$ cat config.mk
export PLATFORM = ihp-sg13g2
export DESIGN_NAME = rx_block_lock
export DESIGN_NICKNAME = d
export VERILOG_FILES = /design/src/rtl/rx_block_lock.sv
export SDC_FILE = /design/constraint.sdc
export NUM_CORES = 1
export LEC_CHECK = 0
export BUFFER_PORTS_ARGS = -buffer_cell sg13g2_buf_1
export CAP_MARGIN = 20
export CORE_MARGIN = 24
export CORE_UTILIZATION = 30
export CTS_BUF_LIST = sg13g2_buf_4
export DETAILED_ROUTE_END_ITERATION = 16
export SYNTH_ARGS = -nofsm -noshare
export SYNTH_HDL_FRONTEND = slang
export SYNTH_SLANG_ARGS = --single-unit
$ cat constraint.sdc
create_clock -name i_clk -period 1.23 [get_ports i_clk]
set_clock_uncertainty 0.15 [all_clocks]
set_input_delay 0.0615 -clock i_clk [delete_from_list [all_inputs] [get_ports i_clk]]
set_output_delay 0.0615 -clock i_clk [all_outputs]
set_load 0.02 [all_outputs]
$ cat src/rtl/rx_block_lock.sv
// rx_block_lock: 64b/66b sync-header block lock with gearbox slip control
module rx_block_lock #(
    parameter int SH_CNT_MAX       = 64,
    parameter int SH_INVALID_MAX   = 16,
    parameter int SLIP_WAIT_CYCLES = 66,
    parameter int SLIP_CNT_WIDTH   = 16
) (
    input  logic                      i_clk,
    input  logic                      i_reset,
    input  logic [1:0]                i_header,
    input  logic                      i_header_valid,
    output logic                      o_slip,
    output logic                      o_block_lock,
    output logic [SLIP_CNT_WIDTH-1:0] o_slip_count
);
    localparam int CW = $clog2(SH_CNT_MAX + 1);
    localparam int IW = $clog2(SH_INVALID_MAX + 1);
    localparam int WW = $clog2(SLIP_WAIT_CYCLES + 1);

    typedef enum logic [1:0] {TEST, SLIP, WAIT} state_t;

    state_t          state, state_n;
    logic [CW-1:0]   sh_cnt, sh_cnt_n, cnt_inc;
    logic [IW-1:0]   inv_cnt, inv_cnt_n, inv_inc;
    logic [WW-1:0]   wait_cnt, wait_cnt_n;
    logic            lock_n, good;

    assign good    = ^i_header;
    assign cnt_inc = sh_cnt + CW'(1);
    assign inv_inc = inv_cnt + IW'(!good);
    assign o_slip  = state == SLIP;

    // Next-state and counter logic; a slip decision also drops lock and clears the window
    always_comb begin
        state_n    = state;
        sh_cnt_n   = sh_cnt;
        inv_cnt_n  = inv_cnt;
        wait_cnt_n = wait_cnt;
        lock_n     = o_block_lock;
        unique case (state)
            TEST: if (i_header_valid) begin
                if ((!o_block_lock && !good) || (o_block_lock && inv_inc == IW'(SH_INVALID_MAX))) begin
                    state_n   = SLIP;
                    lock_n    = 1'b0;
                    sh_cnt_n  = '0;
                    inv_cnt_n = '0;
                end else if (cnt_inc == CW'(SH_CNT_MAX)) begin
                    lock_n    = 1'b1;
                    sh_cnt_n  = '0;
                    inv_cnt_n = '0;
                end else begin
                    sh_cnt_n  = cnt_inc;
                    inv_cnt_n = inv_inc;
                end
            end
            SLIP: begin
                state_n    = WAIT;
                wait_cnt_n = '0;
                sh_cnt_n   = '0;
                inv_cnt_n  = '0;
            end
            WAIT: begin
                state_n    = wait_cnt == WW'(SLIP_WAIT_CYCLES - 1) ? TEST : WAIT;
                wait_cnt_n = wait_cnt + WW'(1);
            end
            default: state_n = TEST;
        endcase
    end

    // State register; the slip counter steps on the edge that enters SLIP so it moves with o_slip
    always_ff @(posedge i_clk) begin
        if (i_reset) begin
            state        <= TEST;
            sh_cnt       <= '0;
            inv_cnt      <= '0;
            wait_cnt     <= '0;
            o_block_lock <= 1'b0;
            o_slip_count <= '0;
        end else begin
            state        <= state_n;
            sh_cnt       <= sh_cnt_n;
            inv_cnt      <= inv_cnt_n;
            wait_cnt     <= wait_cnt_n;
            o_block_lock <= lock_n;
            if (state == TEST && state_n == SLIP && !(&o_slip_count))
                o_slip_count <= o_slip_count + SLIP_CNT_WIDTH'(1);
        end
    end
endmodule

==> results of run 1 <==
[layout make-up]
cell class	instances	area share (%)
clock inverter	6	0.6135
sequential	38	35.34
inverter	10	1.057
tie	38	5.181
clock buffer	9	2.454
timing repair buffer	101	15.92
multi-input combinational	202	39.43
[worst min-delay path, stage by stage]
cell and delay, ps:
buf_1 70, and2_1 110, a21oi_1 80, nor3_1 30
[cells by family (layout without fill, tap and decap cells)]
group | Yosys count | after routing | synth area share [%]
compound gates | 34 | 34 | 8.581
xor+xnor | 5 | 5 | 1.807
buf+inv | 20 | 126 | 3.207
flops | 38 | 38 | 46.34
mux | 13 | 13 | 5.872
other cells | 1 | 38 | 0.1807
simple gates | 150 | 150 | 34.01
[synthesized netlist by cell type, types with 4 or more instances]
library cell   n  area [sq um]
and2_1        13         117.9
a21o_1         5         63.50
buf_1          9         65.32
dfrbpq_1      38          1862
nor2b_1       14         127.0
mux2_1        13         235.9
nor2_1        26         188.7
inv_1         10         54.43
xor2_1         4         58.06
nand2_1       24         174.2
nand4_1       17         185.1
nand2b_1       4         36.29
nor3_1        16         145.2
nand3_1       22         199.6
a21oi_1       18         163.3
o21ai_1        7         63.50
[through the flow]
stage               hold slack [ps]  utilization [%]  setup TNS, ps  area (sq um)  std cells
floorplan                     105.8                -         -490.4          4316        298
global placement              122.3            38.75         -944.8          4913        374
detailed placement            123.7            38.75          -1230          4913        374
CTS                           3.130            40.59         -500.9          5147        395
global route                  26.77            41.98          -2467          5323        404
finish                        20.78            41.98         -527.9          5323        404
[worst paths after layout]
| kind | from | endpoint | cells past startpoint |
|---|---|---|---|
| worst max register to register | o_slip_count[2] | o_slip_count[12] | 7 |
| worst max-delay path | o_slip_count[2] | o_slip_count[12] | 7 |
| worst min-delay path | i_header_valid | o_block_lock | 4 |
| worst min register to register | sh_cnt[6] | sh_cnt[6] | 2 |
[layout by cell type, fill, tap and decap left out, types with 12 or more instances in the layout]
| master | netlist | layout |
|---|---|---|
| buf_1 | 9 | 80 |
| nand4_1 | 17 | 17 |
| and2_1 | 13 | 12 |
| tiehi | 1 | 38 |
| nor2_1 | 26 | 23 |
| nand2_1 | 24 | 24 |
| dfrbpq_1 | 38 | 27 |
| nor2b_1 | 14 | 14 |
| buf_2 | 1 | 14 |
| nand3_1 | 22 | 22 |
| mux2_1 | 13 | 13 |
| inv_1 | 10 | 15 |
| a21oi_1 | 18 | 13 |
[power groups by stage]
| stage | combinational, W | clock, W | sequential (W) |
|---|---|---|---|
| final | 0.000249 | 0.000576 | 0.00171 |
| after global routing | 0.000280 | 0.000637 | 0.00171 |
| after CTS | 0.000216 | 0.000592 | 0.00171 |
| after detailed placement | 0.000203 | 0 | 0.00173 |
| after global placement | 0.000198 | 0 | 0.00173 |
| after floorplan | 0.000115 | 0 | 0.00174 |
[per-layer routing]
layer	track usage (%)	share of wire, %	vias up
Metal5	0	0	-
Metal4	0	1.8	0
Metal3	7.070	44	25
Metal2	9.997	54	916
Metal1	-	-	1194
[registers in the layout (all words and copies together), names as in the netlist]
signal,count
wait_cnt,7
inv_cnt,5
state,2
o_block_lock,1
sh_cnt,7
o_slip_count,16
[timing repair]
item	CTS	global route
resized for setup	5	22
hold buffers	1	0
setup buffers	5	9
endpoints found under the setup margin	21	30
pin swaps	7	19
hold endpoints to repair	3	0
==> flow_summary.yaml, run 1 <==
detailed_routing:
  wl_metal2_microns: 4327
  drt_iter0_markers: 97
  routed-wl-metal3_microns: 3475
  wire_per_inst_microns: 19.66
  drtPass1Iterations: 4
  drc: 0
  wl_metal4_microns: 139
  via_count: 2135
  via_per_inst: 5.285
  antenna_left: 0
  wirelength_microns: 7941
cells_and_area:
  drive_above_1_share_pct: 14.60
  seq_area_sq_um: 1882
  multi_input_area_sq_um: 2099
  diodes: 0
  n_fill_cell: 806
  nets: 405
  syn2layout_area_growth_pct: 32.52
grt:
  grt_pass1_wl_microns: 12860
  grt_pass1_vias: 2226
  grt_usage_pct: 4.189
  antenna_found_initial: 0
  grt.overflow.total: 0
  grt_max_degree: 9
floorplan:
  nWellTaps: 0
  start_util_pct: 31.68
  dieWidth_microns: 163.7
  placement_rows: 29
  dieArea_sq_um: 26800
  die_h_microns: 163.7
  ioPinCount: 23
  core_sq_um: 12680
setup_path:
  max_stage_delay_ps: 190
  worstPathMaxFanout: 3
  end_kind: "register"
  ff2ff_setup_slack_ps: -90
  worstPathArrival_ps: 1280
  critical_path_required_ps: 1190
  critPathKind: "register to register"
  start_kind: "register"
  critical_path_buf_inv_count: 2
  slowest_stage: "dfrbpq_2"
  cp_cell_sequence: "nand4_1, buf_2, nor3_2, buf_2, nand4_1, or3_1, a21oi_2"
  critical_path.top_delay_family: "simple AND/OR/NAND/NOR gates"
sta:
  drv_fanout: 0
  final.period_utilization_pct: 107.3
  max_slew_margin_pct: 93.49
  finalMaxSlewViolations: 0
  max_freq_mhz: 757.9
  fin_ws_ps: -89.47
  final-setup-viol-count: 17
  finalHoldViolCount: 0
  fin_crit_ps: 1319
  rsz0062_at_grt: "yes"
  worst_slew_pin_slew_ps: 163.4
run_status:
  violations: "setup timing"
  status: "finished with violations"
pwr:
  combPwrFrac_pct: 9.8
  p_sw_w: 0.0004442
  p_int_w: 0.002093
  power_w: 0.002537
  swShare_pct: 17.51
  ir_worst_vdd_v: 0.006357
  p_seq_share_pct: 67.5
  power.density_nw_per_um2: 476.7
  pwr-share-clk_pct: 22.7
  cellLeakagePower_nw: 477.1
placement:
  post-dp-hpwl_microns: 6264
  place.gp.congestion: 0.4703
  io_buffer_count: 22
  pre_cts_slack_ps: -93.35
yosys:
  synth_cells: 261
  ys_types: 28
  synthFlopType: "dfrbpq_1"
  synth_area_sq_um: 4017
  yosys_register_bits: 38
  yosysWarningCount: 1
  synth.avg_cell_area_sq_um: 15.39
  synth_seq_area_share_pct: 46.34
cts:
  clock_latency_ps: 230
  clk_path_buf_depth: 2
  numCtsBuffers: 9
  htreeDepth: 3
  cts_sinks: 38
  clk_pin_slew_ps: 50
  root_buffer: "buf_4"
  cts_tree: "done"
run:
  cap_viol_max_count: 0
min_path:
  min_path_type: "primary input to register"
(Power assumes the default switching activity.)
==> run 2, diff against run 1 <==
--- a/config.mk
+++ b/config.mk
@@ -14,3 +14,4 @@
 export SYNTH_ARGS = -nofsm -noshare
 export SYNTH_HDL_FRONTEND = slang
 export SYNTH_SLANG_ARGS = --single-unit
+export TNS_END_PERCENT = 5
==> constraint.sdc (replaced) <==
create_clock -name i_clk -period 1.64 [get_ports i_clk]
set_clock_uncertainty 0.15 [all_clocks]
set_input_delay 0.082 -clock i_clk [delete_from_list [all_inputs] [get_ports i_clk]]
set_output_delay 0.082 -clock i_clk [all_outputs]
set_load 0.02 [all_outputs]
==> run 2 against run 1 <==
Setup slack gained 270 ps. Register-to-register slack gained 270 ps. Global-route usage shrank 0.42 points. Sequential power shrank 25%. Critical path depth is the same. Hold slack gained 13 ps. Final cell count shrank 16%. Fmax shrank 9.6%. Via count shrank 10%. The flow now finishes without violations. Combinational power shrank 49%. Largest power group unchanged.
==> flow_summary.yaml, run 2 (synthesis results as in run 1) <==
run_status:
  status: "complete, no violations"
cts:
  clock_latency_ps: 230
  root_buffer: "buf_4"
  clk_pin_slew_ps: 40
  post_cts_resized: 0
  clk_path_buf_depth: 2
  cts_tree: "done"
  htreeDepth: 3
  cts_sinks: 38
  numCtsBuffers: 9
detailed_routing:
  via_per_inst: 5.622
  wire_per_inst_microns: 20.37
  antenna_left: 0
  drc: 0
  drtPass1Iterations: 4
  wl_metal2_microns: 3659
  drt_iter0_markers: 113
  wl_metal4_microns: 53
  via_count: 1917
  routed-wl-metal3_microns: 3234
  wirelength_microns: 6946
cells_and_area:
  layout_common_cells: "39 x buf_1, 38 x dfrbpq_1, 38 x tiehi"
  final_util_pct: 36.87
  largest_register_ffs: 16
  top_register: "o_slip_count"
  syn2layout_area_growth_pct: 16.40
  n_fill_cell: 848
  nets: 346
  reg_top3: "o_slip_count: 16 flops, sh_cnt: 7 flops, wait_cnt: 7 flops"
  drive_above_1_share_pct: 3.812
  diodes: 0
  mostFrequentLayoutCell: "buf_1"
pwr:
  power_w: 0.001835
  p_sw_w: 0.0003149
  p_int_w: 0.001520
  power.density_nw_per_um2: 392.5
  swShare_pct: 17.16
  ir_worst_vdd_v: 0.004263
  cellLeakagePower_nw: 506.5
  combPwrFrac_pct: 6.9
  pwr-share-clk_pct: 22.9
  p_seq_share_pct: 70.1
sta:
  max_slew_margin_pct: 90.62
  worst_slew_pin_slew_ps: 235.1
  fin_ws_ps: 180.2
  fin_crit_ps: 1460
  final.period_utilization_pct: 89.01
  rsz0062_at_grt: "no"
  final.setup.tns_ps: 0
  final-setup-viol-count: 0
  finalMaxSlewViolations: 0
  max_freq_mhz: 685.0
  drv_fanout: 0
  finalHoldViolCount: 0
grt:
  grt_pass1_wl_microns: 11380
  grt_max_degree: 9
  grt_usage_pct: 3.765
  antenna_found_initial: 0
  grt.overflow.total: 0
  grt_pass1_vias: 1932
floorplan:
  dieWidth_microns: 163.7
  start_util_pct: 31.68
  dieArea_sq_um: 26800
  core_sq_um: 12680
  placement_rows: 29
  die_h_microns: 163.7
  nWellTaps: 0
  ioPinCount: 23
placement:
  post-dp-hpwl_microns: 5367
  place.gp.congestion: 0.4706
  pre_cts_slack_ps: 87.23
  io_buffer_count: 22
setup_path:
  ff2ff_setup_slack_ps: 180
  critPathKind: "register to register"
  worstPathArrival_ps: 1400
  end_kind: "register"
  critical_path_required_ps: 1580
  start_kind: "register"
  worstPathMaxFanout: 8
run:
  cap_viol_max_count: 0
min_path:
  min_path_type: "primary input to register"
==> run 2: changes by cell type in the layout (fill, tap and decap cells not counted), moves of 4 or more <==
cell      delta
a21oi_1      +5
buf_8        -4
nor3_2       -5
buf_1       -41
dfrbpq_1    +11
a21oi_2      -5
buf_2       -13
dfrbpq_2    -11
nor3_1       +5
==> run 2: final timing paths <==
| path | start | end | cells past startpoint |
|---|---|---|---|
| worst min-delay path | i_header_valid | o_block_lock | 4 |
| worst max register to register | inv_cnt[1] | o_slip_count[14] | 7 |
| worst max-delay path | inv_cnt[1] | o_slip_count[14] | 7 |
| worst min register to register | sh_cnt[6] | sh_cnt[6] | 2 |
==> run 2: cell type report <==
type | count | area, sq um | share of cell area [%]
clock inverters | 2 | 10.89 | 0.2328
flip-flops and latches | 38 | 1862 | 39.81
repair buffers | 42 | 323.0 | 6.907
multi-input cells | 202 | 2019 | 43.19
tie cells | 38 | 275.8 | 5.898
clock buffers | 9 | 130.6 | 2.794
inverters | 10 | 54.43 | 1.164
==> run 2: routing by layer <==
metal	GRT usage, %	up-vias	part of all wire [%]
Metal1	-	1071	-
Metal4	0	0	0.76
Metal3	6.464	17	47
Metal5	0	-	0
Metal2	8.842	829	53
==> run 2: power groups by stage <==
stage                     sequential (W)  combinational, W  clock [W]
after floorplan                  0.00130         0.0000854          0
after global placement           0.00130          0.000120          0
after detailed placement         0.00130          0.000124          0
after CTS                        0.00129          0.000126   0.000438
after global routing             0.00129          0.000146   0.000475
final                            0.00129          0.000127   0.000421
==> run 2: repair_timing <==
item / in CTS / in global routing
hold buffers: 1 / 0
setup buffers: 0 / 2
endpoints found under the setup margin: 0 / 6
endpoints found under the hold margin: 1 / 0
==> run 2: metrics by stage <==
step | hold WS, ps | std cells | instance area (sq um)
after floorplan | 105.8 | 298 | 4286
after global placement | 121.5 | 327 | 4502
after detailed placement | 125.0 | 327 | 4502
after global routing | 42.45 | 341 | 4676
final | 33.32 | 341 | 4676
after CTS | 33.24 | 339 | 4659
==> run 2: critical path, stage by stage (launching register included) <==
cell      delay (ps)
dfrbpq_1         250
nand4_1          120
nand2b_1         150
a221oi_1         170
buf_2            130
buf_4            120
nand3_1           80
a221oi_1         150
==> run 3, diff against run 2 <==
==> constraint.sdc (replaced) <==
create_clock -name i_clk -period 1.7 [get_ports i_clk]
set_clock_uncertainty 0.15 [all_clocks]
set_input_delay 0.085 -clock i_clk [delete_from_list [all_inputs] [get_ports i_clk]]
set_output_delay 0.085 -clock i_clk [all_outputs]
set_load 0.02 [all_outputs]
==> run 3 against run 2 <==
Core utilization is 0.16 points lower. Final cell count is 0.59% lower. Fmax is 3.6% lower. Setup slack better by 5.2 ps. Combinational power is 7% lower. Die area stayed put. Largest cell class unchanged. Non-clock buffer count is 2 lower. Global-route usage is 0.14 points lower. Hold slack better by 31 ps. Routed wire length is 1.7% lower. Sequential share of layout area is 0.17 points higher.
==> flow_summary.yaml, run 3 (synthesis results as in run 1) <==
run_status:
  status: "complete, no violations"
sta:
  drv_fanout: 0
  finalHoldViolCount: 0
  max_slew_margin_pct: 89.70
  final-setup-viol-count: 0
  fin_crit_ps: 1515
  finalMaxSlewViolations: 0
  final.setup.tns_ps: 0
  final.period_utilization_pct: 89.09
  worst_slew_pin_slew_ps: 258.4
  max_freq_mhz: 660.3
detailed_routing:
  drt_iter0_markers: 117
  antenna_left: 0
  drc: 0
  wirelength_microns: 6829
  via_count: 1893
  wire_per_inst_microns: 20.14
  drtPass1Iterations: 4
  via_per_inst: 5.584
cts:
  clk_path_buf_depth: 2
  root_buffer: "buf_4"
  cts_sinks: 38
  cts_tree: "done"
  htreeDepth: 3
  clock_latency_ps: 230
  post_cts_resized: 0
  numCtsBuffers: 9
  clk_pin_slew_ps: 40
setup_path:
  worstPathArrival_ps: 1480
  end_kind: "register"
  critPathKind: "register to register"
  worstPathMaxFanout: 8
  critical_path_required_ps: 1670
  start_kind: "register"
placement:
  io_buffer_count: 22
  place.gp.congestion: 0.4727
  post-dp-hpwl_microns: 5208
cells_and_area:
  nets: 344
  largest_register_ffs: 16
  top_register: "o_slip_count"
  layout_common_cells: "38 x dfrbpq_1, 38 x tiehi, 37 x buf_1"
  multi_input_area_sq_um: 2019
  syn2layout_area_growth_pct: 15.90
  n_fill_cell: 822
  reg_top3: "o_slip_count: 16 flops, sh_cnt: 7 flops, wait_cnt: 7 flops"
  drive_above_1_share_pct: 3.835
  diodes: 0
  seq_area_sq_um: 1862
floorplan:
  ioPinCount: 23
  core_sq_um: 12680
  start_util_pct: 31.68
  die_h_microns: 163.7
  dieArea_sq_um: 26800
  dieWidth_microns: 163.7
  nWellTaps: 0
  placement_rows: 29
pwr:
  ir_worst_vdd_v: 0.006355
  cellLeakagePower_nw: 512.9
  power_w: 0.001764
  power.density_nw_per_um2: 378.8
grt:
  grt_max_degree: 9
  antenna_found_initial: 0
  grt_usage_pct: 3.623
  grt_pass1_wl_microns: 11020
  grt_pass1_vias: 1906
  grt.overflow.total: 0
min_path:
  min_path_type: "primary input to register"
run:
  cap_viol_max_count: 0
run 3: changes by cell type in the layout (fill, tap and decap cells not counted):
cell / delta
buf_1: -2
buf_2: +1
buf_4: -1
run 3: area by class of cell:
class / instances / area share [%]
Clock inverter: 2 / 0.2338
Multi-Input combinational cell: 202 / 43.37
Timing Repair Buffer: 40 / 6.508
Inverter: 10 / 1.169
Tie cell: 38 / 5.924
Clock buffer: 9 / 2.806
Sequential cell: 38 / 39.98
run 3: worst max-delay path: stages, from the launching register on:
cell and delay (ps):
dfrbpq_1 240, nand4_1 260, nor2_1 160, nand3_1 140, buf_1 180, nand4_1 100
mux2_1 170
run 3: per-stage QoR:
| stage | utilization (%) | cells | hold slack (ps) | area [sq um] | setup WS [ps] |
|---|---|---|---|---|---|
| 2_1_floorplan | - | 298 | 105.8 | 4286 | 329.7 |
| 3_3_place_gp | 35.28 | 324 | 120.2 | 4474 | 198.1 |
| 3_5_place_dp | 35.28 | 324 | 125.1 | 4474 | 155.7 |
| 4_1_cts | 36.53 | 336 | 53.93 | 4632 | 138.0 |
| 5_1_grt | 36.71 | 339 | 58.18 | 4656 | -2.528 |
| 6_report | 36.71 | 339 | 64.78 | 4656 | 185.5 |
run 3: path summary, 6_finish.rpt:
check                  startpoint              end  slack [ps]  cells past startpoint
hold / removal     i_header_valid     o_block_lock          60                      4
setup reg to reg  o_slip_count[0]  o_slip_count[5]         190                      6
hold reg to reg         sh_cnt[6]        sh_cnt[6]         130                      2
setup / recovery  o_slip_count[0]  o_slip_count[5]         190                      6
run 3: metal layers:
metal	track usage [%]	wire length, microns	up-vias
Metal1	-	-	1067
Metal2	8.673	3539	804
Metal3	6.095	3234	22
Metal4	0	55	0
Metal5	0	0	-
run 3: repair_timing:
action / in CTS / in global routing
hold endpoints to repair: 2 / 0
hold buffers: 1 / 0
endpoints found under the setup margin: 0 / 4
setup buffers: 0 / 3
run 3: where the power goes:
group / switching [W] / internal [W]
registers: 0.0000141 / 0.00123
logic: 0.0000798 / 0.0000382
clock network: 0.000205 / 0.000197
